==> config.mk <==
export PLATFORM = ihp-sg13g2
export DESIGN_NAME = branch_predictor_flat
export DESIGN_NICKNAME = d
export VERILOG_FILES = /design/src/rtl/branch_predictor_if.sv /design/src/rtl/branch_predictor.sv /design/src/flat_wrapper.sv
export SDC_FILE = /design/constraint.sdc
export NUM_CORES = 2
export LEC_CHECK = 0
export ABC_AREA = 1
export BUFFER_PORTS_ARGS = -buffer_cell sg13g2_buf_4
export CAP_MARGIN = 0
export CORE_ASPECT_RATIO = 1.75
export CORE_MARGIN = 25
export CORE_UTILIZATION = 35
export DETAILED_ROUTE_END_ITERATION = 8
export PLACE_DENSITY = 0.53
export RECOVER_POWER = 25
export SKIP_CTS_REPAIR_TIMING = 1
export SLEW_MARGIN = 25
export SYNTH_ARGS = -nofsm -noshare
export SYNTH_HDL_FRONTEND = slang
export SYNTH_SLANG_ARGS = --single-unit
==> constraint.sdc <==
create_clock -name clk -period 6 [get_ports clk]
set_input_delay 1.2 -clock clk [delete_from_list [all_inputs] [get_ports clk]]
set_output_delay 1.2 -clock clk [all_outputs]
set_load 0.03 [all_outputs]
==> src/rtl/branch_predictor_if.sv <==
// Fetch/execute side bundle for the branch predictor: IF lookup, EX update, invalidate, stats.
// master = core side (drives lookup PC, updates, invalidate); slave = predictor.
// Lookup outputs are combinational; updates have no backpressure (one per cycle accepted).
interface branch_predictor_if #(
    parameter int XLEN = 32
);
    // IF-stage lookup
    logic [XLEN-1:0] lk_pc;
    logic            lk_hit;
    logic            lk_taken;
    logic [XLEN-1:0] lk_next_pc;
    // EX-stage resolution
    logic            upd_valid;
    logic [XLEN-1:0] upd_pc;
    logic            upd_taken;
    logic            upd_is_jump;
    logic [XLEN-1:0] upd_target;
    logic            upd_mispredict;
    // maintenance and statistics
    logic            inv_all;
    logic [31:0]     stat_updates;
    logic [31:0]     stat_mispred;

    modport master (
        output lk_pc, upd_valid, upd_pc, upd_taken, upd_is_jump, upd_target,
               upd_mispredict, inv_all,
        input  lk_hit, lk_taken, lk_next_pc, stat_updates, stat_mispred
    );

    modport slave (
        input  lk_pc, upd_valid, upd_pc, upd_taken, upd_is_jump, upd_target,
               upd_mispredict, inv_all,
        output lk_hit, lk_taken, lk_next_pc, stat_updates, stat_mispred
    );
endinterface

==> src/rtl/branch_predictor.sv <==
// Direct-mapped BTB with saturating direction counters, beside the fetch stage.
// Lookup: 0-cycle combinational from registered table; update visible the cycle after its edge.
// No backpressure: one update per cycle always accepted; inv_all overrides a same-cycle update.
// Ports: clk, rst (sync, active-high); bp (branch_predictor_if.slave) carrying lk_*, upd_*,
//        inv_all and stat_* signals.
// Optional macro BP_STATS_EN: builds saturating update/mispredict counters; otherwise stat_* read 0.
module branch_predictor #(
    parameter int XLEN     = 32,
    parameter int ENTRIES  = 64,
    parameter int CTR_BITS = 2
) (
    input  logic               clk,
    input  logic               rst,
    branch_predictor_if.slave  bp
);
    localparam int IDX   = $clog2(ENTRIES);
    localparam int TAG_W = XLEN - IDX - 2;

    localparam logic [CTR_BITS-1:0] CTR_ONE  = 1;
    localparam logic [CTR_BITS-1:0] CTR_MAX  = '1;
    localparam logic [CTR_BITS-1:0] CTR_HALF = CTR_ONE << (CTR_BITS - 1);
    localparam logic [XLEN-1:0]     PC_STEP  = 4;

    // table state
    logic [ENTRIES-1:0]  valid_q;
    logic [ENTRIES-1:0]  valid_d;
    logic [TAG_W-1:0]    tag_q    [ENTRIES];
    logic [XLEN-1:0]     target_q [ENTRIES];
    logic [CTR_BITS-1:0] ctr_q    [ENTRIES];

    // ------------------------------------------------------------------
    // Lookup (combinational). Gated by rst so the table looks empty during
    // the reset cycle too, not only after it.
    // ------------------------------------------------------------------
    logic [IDX-1:0]   lk_idx;
    logic [TAG_W-1:0] lk_tag;
    logic             lk_hit;
    logic             lk_taken;

    assign lk_idx   = bp.lk_pc[IDX+1:2];
    assign lk_tag   = bp.lk_pc[XLEN-1:IDX+2];
    assign lk_hit   = !rst && valid_q[lk_idx] && (tag_q[lk_idx] == lk_tag);
    assign lk_taken = lk_hit && ctr_q[lk_idx][CTR_BITS-1];

    assign bp.lk_hit     = lk_hit;
    assign bp.lk_taken   = lk_taken;
    assign bp.lk_next_pc = lk_taken ? target_q[lk_idx] : (bp.lk_pc + PC_STEP);

    // ------------------------------------------------------------------
    // Update next-state
    // ------------------------------------------------------------------
    logic [IDX-1:0]      u_idx;
    logic [TAG_W-1:0]    u_tag;
    logic [CTR_BITS-1:0] u_ctr;
    logic                u_hit;
    logic [CTR_BITS-1:0] ctr_d;
    logic                ctr_we;
    logic                tag_we;
    logic                tgt_we;

    assign u_idx = bp.upd_pc[IDX+1:2];
    assign u_tag = bp.upd_pc[XLEN-1:IDX+2];
    assign u_ctr = ctr_q[u_idx];
    assign u_hit = valid_q[u_idx] && (tag_q[u_idx] == u_tag);

    always_comb begin
        valid_d = valid_q;
        ctr_d   = u_ctr;
        ctr_we  = 1'b0;
        tag_we  = 1'b0;
        tgt_we  = 1'b0;
        if (bp.inv_all) begin
            // invalidate wins over any same-cycle training
            valid_d = '0;
        end else if (bp.upd_valid) begin
            if (u_hit) begin
                ctr_we = 1'b1;
                tgt_we = bp.upd_taken;
                if (bp.upd_is_jump) begin
                    ctr_d = CTR_MAX;
                end else if (bp.upd_taken) begin
                    ctr_d = (u_ctr == CTR_MAX) ? u_ctr : (u_ctr + CTR_ONE);
                end else begin
                    ctr_d = (u_ctr == '0) ? u_ctr : (u_ctr - CTR_ONE);
                end
            end else if (bp.upd_taken) begin
                // allocate (replacing any alias); not-taken misses leave table alone
                valid_d[u_idx] = 1'b1;
                ctr_we         = 1'b1;
                tag_we         = 1'b1;
                tgt_we         = 1'b1;
                ctr_d          = bp.upd_is_jump ? CTR_MAX : CTR_HALF;
            end
        end
    end

    always_ff @(posedge clk) begin
        if (rst) begin
            valid_q <= '0;
            for (int i = 0; i < ENTRIES; i++) begin
                ctr_q[i] <= '0;
            end
        end else begin
            valid_q <= valid_d;
            if (ctr_we) begin
                ctr_q[u_idx] <= ctr_d;
            end
        end
    end

    // tag/target need no reset: they are meaningless while valid is clear
    always_ff @(posedge clk) begin
        if (!rst && tag_we) begin
            tag_q[u_idx] <= u_tag;
        end
        if (!rst && tgt_we) begin
            target_q[u_idx] <= bp.upd_target;
        end
    end

    // byte-offset bits of the PCs do not participate in indexing
    logic unused_pc_lsbs;
    assign unused_pc_lsbs = ^{bp.lk_pc[1:0], bp.upd_pc[1:0]};

    // ------------------------------------------------------------------
    // Statistics
    // ------------------------------------------------------------------
`ifdef BP_STATS_EN
    logic [31:0] stat_upd_q;
    logic [31:0] stat_mis_q;
    logic [31:0] stat_upd_d;
    logic [31:0] stat_mis_d;

    always_comb begin
        stat_upd_d = stat_upd_q;
        stat_mis_d = stat_mis_q;
        // counted even when inv_all drops the update
        if (bp.upd_valid) begin
            if (stat_upd_q != 32'hFFFF_FFFF) begin
                stat_upd_d = stat_upd_q + 32'd1;
            end
            if (bp.upd_mispredict && (stat_mis_q != 32'hFFFF_FFFF)) begin
                stat_mis_d = stat_mis_q + 32'd1;
            end
        end
    end

    always_ff @(posedge clk) begin
        if (rst) begin
            stat_upd_q <= '0;
            stat_mis_q <= '0;
        end else begin
            stat_upd_q <= stat_upd_d;
            stat_mis_q <= stat_mis_d;
        end
    end

    assign bp.stat_updates = stat_upd_q;
    assign bp.stat_mispred = stat_mis_q;
`else
    logic unused_mispredict;
    assign unused_mispredict = bp.upd_mispredict;
    assign bp.stat_updates   = '0;
    assign bp.stat_mispred   = '0;
`endif

endmodule
==> src/flat_wrapper.sv <==
// flat-port wrapper written by rule: the top's interface ports become plain ports
module branch_predictor_flat 
#(
    parameter int XLEN     = 32,
    parameter int ENTRIES  = 64,
    parameter int CTR_BITS = 2
)
  (clk, rst, bp_lk_pc, bp_upd_valid, bp_upd_pc, bp_upd_taken, bp_upd_is_jump, bp_upd_target, bp_upd_mispredict, bp_inv_all, bp_lk_hit, bp_lk_taken, bp_lk_next_pc, bp_stat_updates, bp_stat_mispred);
  branch_predictor_if #(.XLEN(XLEN)) bp_i ();
  input  logic clk;
  input  logic rst;
  input wire logic [$bits(bp_i.lk_pc)-1:0] bp_lk_pc;
  input wire logic [$bits(bp_i.upd_valid)-1:0] bp_upd_valid;
  input wire logic [$bits(bp_i.upd_pc)-1:0] bp_upd_pc;
  input wire logic [$bits(bp_i.upd_taken)-1:0] bp_upd_taken;
  input wire logic [$bits(bp_i.upd_is_jump)-1:0] bp_upd_is_jump;
  input wire logic [$bits(bp_i.upd_target)-1:0] bp_upd_target;
  input wire logic [$bits(bp_i.upd_mispredict)-1:0] bp_upd_mispredict;
  input wire logic [$bits(bp_i.inv_all)-1:0] bp_inv_all;
  output wire logic [$bits(bp_i.lk_hit)-1:0] bp_lk_hit;
  output wire logic [$bits(bp_i.lk_taken)-1:0] bp_lk_taken;
  output wire logic [$bits(bp_i.lk_next_pc)-1:0] bp_lk_next_pc;
  output wire logic [$bits(bp_i.stat_updates)-1:0] bp_stat_updates;
  output wire logic [$bits(bp_i.stat_mispred)-1:0] bp_stat_mispred;
  assign bp_i.lk_pc = bp_lk_pc;
  assign bp_i.upd_valid = bp_upd_valid;
  assign bp_i.upd_pc = bp_upd_pc;
  assign bp_i.upd_taken = bp_upd_taken;
  assign bp_i.upd_is_jump = bp_upd_is_jump;
  assign bp_i.upd_target = bp_upd_target;
  assign bp_i.upd_mispredict = bp_upd_mispredict;
  assign bp_i.inv_all = bp_inv_all;
  assign bp_lk_hit = bp_i.lk_hit;
  assign bp_lk_taken = bp_i.lk_taken;
  assign bp_lk_next_pc = bp_i.lk_next_pc;
  assign bp_stat_updates = bp_i.stat_updates;
  assign bp_stat_mispred = bp_i.stat_mispred;
  branch_predictor #(.XLEN(XLEN), .ENTRIES(ENTRIES), .CTR_BITS(CTR_BITS)) u_core (.clk(clk), .rst(rst), .bp(bp_i));
endmodule
# --- After elaboration in Yosys (flattened, before gate mapping) ---
# Memory sizes are Yosys's and may differ from the RTL's.
# Index checks and enable logic that the tools add are counted.
totals:
  register_bits: 64
  elab_cells: 65
  input_bits: 103
  output_inout_bits: 98
  mem_bits_rw: 3712
  n_memories: 3
mem_list:
  columns: ["memory", "words", "width", "rd", "rd_clocked_by_memory_dff", "wr", "line", "text"]
  rows:
  - ["u_core.target_q", 64, 32, 1, 0, 1, "branch_predictor.sv:28", "logic [XLEN-1:0] target_q [ENTRIES];"]
  - ["u_core.tag_q", 64, 24, 2, 0, 1, "branch_predictor.sv:27", "logic [TAG_W-1:0] tag_q [ENTRIES];"]
  - ["u_core.ctr_q", 64, 2, 2, 0, 64, "branch_predictor.sv:29", "logic [CTR_BITS-1:0] ctr_q [ENTRIES];"]
op_classes:
  n_mux: 38
  n_eq_ne: 3
  reduce_logical: 12
  add_sub_neg: 3
  n_bitwise: 2
  order_cmp: 3
op_table:
  columns: ["cell", "n"]
  rows:
  - ["64-bit OR", 1]
  - ["24-bit equality test", 2]
  - ["32-bit by 3-bit adder with 32-bit output, second input constant", 1]
  - ["32-bit 2-to-1 mux", 1]
  - ["1-bit 2-to-1 mux", 24]
  - ["2-bit 2-to-1 mux", 9]
  - ["6-bit by 7-bit less-than comparator with 1-bit output, second input constant", 2]
  - ["1-bit binary-select mux with 6-bit select", 2]
  - ["1-bit logical AND", 7]
  - ["1-bit demux with 6-bit select", 1]
  - ["6-bit by 1-bit >= comparator with 1-bit output, second input constant", 1]
  - ["6-bit 2-to-1 mux", 1]
  - ["2-bit OR reduction", 2]
  - ["3-bit AND reduction", 1]
  - ["2-bit by 1-bit adder with 2-bit output, second input constant", 1]
  - ["2-bit equality test, second input constant", 1]
  - ["2-bit logical NOT", 1]
  - ["2-bit by 1-bit subtractor with 2-bit output, second input constant", 1]
  - ["1-bit logical NOT", 1]
  - ["1-bit NOT", 1]

# --- Depth between registers and ports, before layout ---
logic_depth:
  ltp_word: 11
  depth_mapped: 29
  ltp_nobuf: 24

# --- Least setup slack after synthesis ---
# Ideal clock, no wire load.
synth_timing:
  path_type: "input-to-output"
  from: "input port bp_lk_pc[3]"
  to: "output port bp_lk_next_pc[5]"
  path_buffers: 7
  slack_ns: 1.504
  required_time_ns: 4.800
  cell_stages: 21
  t_arrival_ns: 3.296
  cell_sequence: "buf_4 inv_1 buf_4 nor2_1 buf_4 buf_8 buf_4 buf_2 buf_8 a22oi_1 a21o_1 nand4_1 nand2_1 nor2_1 xnor2_1 nor2b_1 nand3_1 nand3b_1 nor3_1 nand2_1 nand2_1"
synth_between:
  elab_chain_len: 6
  word_cells_on_any_way: 11
  classes_between: "add/sub (1); eq/ne (1); mux (3); reduce/logical (3); memory (3)"
synth_rtl:
  columns: ["item", "line", "text"]
  rows:
  - ["start: declaration", "flat_wrapper.sv:12", "input wire logic [$bits(bp_i.lk_pc)-1:0] bp_lk_pc;"]
  - ["branches (longest 4 deep; another with memory 64 x 24 bit)", null, null]
  - ["1-bit logical AND (*)", "branch_predictor.sv:43", "assign lk_taken = lk_hit && ctr_q[lk_idx][CTR_BITS-1];"]
  - ["named net bp_lk_taken", "flat_wrapper.sv:21", "output wire logic [$bits(bp_i.lk_taken)-1:0] bp_lk_taken;"]
  - ["32-bit 2-to-1 mux (*)", "branch_predictor.sv:47", "assign bp.lk_next_pc = lk_taken ? target_q[lk_idx] : (bp.lk_pc + PC_STEP);"]
  - ["end: declaration", "flat_wrapper.sv:22", "output wire logic [$bits(bp_i.lk_next_pc)-1:0] bp_lk_next_pc;"]
# Mark *: on every way through the listed nets, which the timed path passes. The select of a mux whose other input is x is not followed.

# --- Final worst setup path ---
layout_timing:
  from: "input port bp_lk_pc[5]"
  to: "output port bp_lk_next_pc[7]"
layout_between:
  elab_chain_len: 6
  word_cells_on_any_way: 11
  classes_between: "add/sub (1); eq/ne (1); mux (3); reduce/logical (3); memory (3)"
layout_rtl:
  columns: ["item", "line"]
  rows:
  - ["branches (longest 5 deep; another with memory 64 x 24 bit)", null]
  - ["32-bit 2-to-1 mux (*)", "branch_predictor.sv:47"]
# Mark *: on every way between the ends. The select of a mux whose other input is x is not followed.

==> out/metrics.csv <==
metric,value,unit
start_util,35.1,%
drv_fanout,7,
relSlewSlack,51.1,%
coreArea,0.989,mm²
clock_skew,57.5,ps
maxCapViolations,0,
setup_viol,0,
p_clk_share,39.7,%
cts-root-buf,buf_16,
finalCriticalPeriod,5810,ps
n_fill_cell,60558,
multi_input_area,0.136,mm²
overflow,0,
worst-setup-path-type,in2out,
io_pins,201,
synth.distinct_cells,35,
regToRegEndpoint,u_core.tag_q[12][16],
synth_xor_area_share,0.100,%
path_common_cell,nand2_1,
hold_path_startpoint,u_core.target_q[61][18],
worst_r2r_path_depth,20,
nets,28597,
peakVddDrop,0.0149,V
avgSynthCellArea,15.5,µm²
grt_usage,13.5,%
die_area,1.10,mm²
regArea,0.185,mm²
dp_hpwl,953000,µm
drt_wl_total,1190000,µm
max_freq,172,MHz
firstDrtPassIters,5,
synth_area,0.347,mm²
ys_seq_area_share,53.3,%
clkTransAtPathRegs,20,ps
yosys.area_share.simple,20.9,%
cts_buffers,669,
rsz0062_at_grt,false,
min_path_cells,2,
slowest_delay,390,ps
reg2reg_slack,2380,ps
netlist_top_cells_count,"dfrbpq_1, nand2_1, a21oi_1",
crit_slowest_cell,buf_2,
holdPathEnd,u_core.target_q[61][18],
pwr-share-comb,5.7,%
power_density,153,mW/mm²
hold_viol_final,0,
final.setup.tns,0,ps
cts_sinks,3776,
period_share,96.8,%
r2r-start,u_core.tag_q[48][15],
synth_top_cell_by_area,dfrbpq_1,
synth_compound_area_share,18.0,%
p_sw,11700,µW
ys.flop_type,dfrbpq_1,
antenna_found_initial,78,
p_seq_share,54.5,%
n_tap_cell,0,
synthTopCellsByArea,"dfrbpq_1, a21oi_1, nand2_1",
crit_required,4800,ps
routed_via_density,6.61,
drive_above_1_share,7.01,%
leakagePower,37.5,µW
synth_comb_area_leader,simple AND/OR/NAND/NOR gates,
die_w,803,µm
hold_slack,282,ps
grt_max_degree,17,
grt_pass1_wl,1600000,µm
grt_pass1_vias,171849,
gp_congestion,0.546,
area_growth,22.6,%
slew_viol_final,0,
fp.dieH,1370,µm
p_int,53500,µW
drc,0,
clock_path_buffers,5,
clock_latency,600,ps
status,"finished, violations left",
hold_class,reg2reg,
path_max_fanout,9,
critPathArrivalTime,4610,ps
violations,max-fanout violations,
switching_share,18.0,%
ys_seq_elements,3776,
ant_nets,0,
htreeDepth,7,
cts_tree,done,
synth_mux_area_share,0.0314,%
critPathLaunchType,primary input,
syn_inst,22398,
synth_top_cell_area_share,53.3,%
yosys_warnings,1,
drtIter0Drc,18629,
rows,348,
vias,188714,
synthMostInstantiatedCell,dfrbpq_1,
crit_path_end_kind,output pin,
port_buffers,133,
wl_per_cell,41.7,µm
tightest_slew,1230,ps
state kept, by name, summed over array words and instances (netlist names):
name             cells
u_core.ctr_q       128
u_core.tag_q      1536
u_core.target_q   2048
u_core.valid_q      64
worst max-delay path, delay by kind of cell:
family          cells  cell delay, ps
simple gates       11            1170
compound gates      3             430
buf+inv            11            1780
worst max path at each step:
stage,from,end,slack (ps),cells after the start
floorplan,bp_lk_pc[3],bp_lk_next_pc[5],1500,21
global placement,bp_lk_pc[4],bp_lk_next_pc[4],-250,22
detailed placement,bp_lk_pc[4],bp_lk_next_pc[7],-250,22
CTS,bp_lk_pc[4],bp_lk_next_pc[7],-240,22
global route,bp_lk_pc[2],bp_lk_next_pc[7],3,25
finish,bp_lk_pc[5],bp_lk_next_pc[7],190,25
power by group through the flow:
| stage | combinational [µW] | clock [µW] | sequential (µW) |
|---|---|---|---|
| finish | 3730 | 26000 | 35600 |
| global route | 4090 | 26900 | 35700 |
| CTS | 3670 | 25900 | 35600 |
| detailed placement | 3650 | 0 | 35900 |
| global placement | 3630 | 0 | 35900 |
| floorplan | 2050 | 0 | 35800 |
area by class of cell:
| class | count | area share, % |
|---|---|---|
| flip-flops and latches | 3776 | 43.5 |
| multi-input cells | 15681 | 31.8 |
| repair buffers | 3977 | 9.86 |
| clock buffers | 709 | 7.56 |
| tie cells | 3840 | 6.55 |
| inverters | 549 | 0.706 |
| diodes | 19 | 0.0243 |
cell families after synthesis:
logic type	Yosys count
xor gates and xnor gates	24
other	2
AOI/OAI and AO/OA	6565
muxes	6
buffers and inverters	2939
DFF	3776
and+or+nand+nor	9086
stage by stage:
step                total power, µW  util (%)  instances  worst slack [ps]  instance area, µm²
detailed placement            39500      39.8      27823              -247              393000
finish                        65300      43.0      28551               190              426000
CTS                           65200      43.0      28532              -236              426000
global route                  66700      43.0      28540              3.14              426000
global placement              39500      39.8      27819              -247              393000
floorplan                     37800         -      26236              1500              375000
layout by cell type, fill, tap and decap left out, types with 4 or more instances in the layout:
cell / netlist / routed
dfrbpq_1: 3776 / 3776
tiehi: 1 / 3776
nand2_1: 3483 / 3474
a21oi_1: 2842 / 2840
buf_1: 1328 / 2716
o21ai_1: 2418 / 2418
nor2_1: 2340 / 2337
nand3_1: 1526 / 1526
nand2b_1: 1111 / 1111
a22oi_1: 1097 / 1097
buf_16: 0 / 789
inv_1: 547 / 545
buf_2: 531 / 447
buf_8: 172 / 429
buf_4: 359 / 304
nand4_1: 220 / 220
nor2b_1: 215 / 215
a221oi_1: 106 / 106
a21o_1: 101 / 100
nor3_1: 81 / 80
tielo: 1 / 64
nor4_1: 47 / 47
and2_1: 27 / 27
xnor2_1: 22 / 22
antennanp: 0 / 19
nand2_2: 3 / 12
nand3b_1: 10 / 10
and3_1: 9 / 9
nor3_2: 7 / 8
mux2_1: 6 / 6
nor2_2: 1 / 4
layer usage:
layer   global-route usage (%)  up-vias  wire, µm
Metal4                    3.33      278    154000
Metal3                    18.3    10472    447000
Metal1                       -    87464         -
Metal5                  0.0301        -      3160
Metal2                    34.0    90500    585000
(Power assumes the default switching activity.)
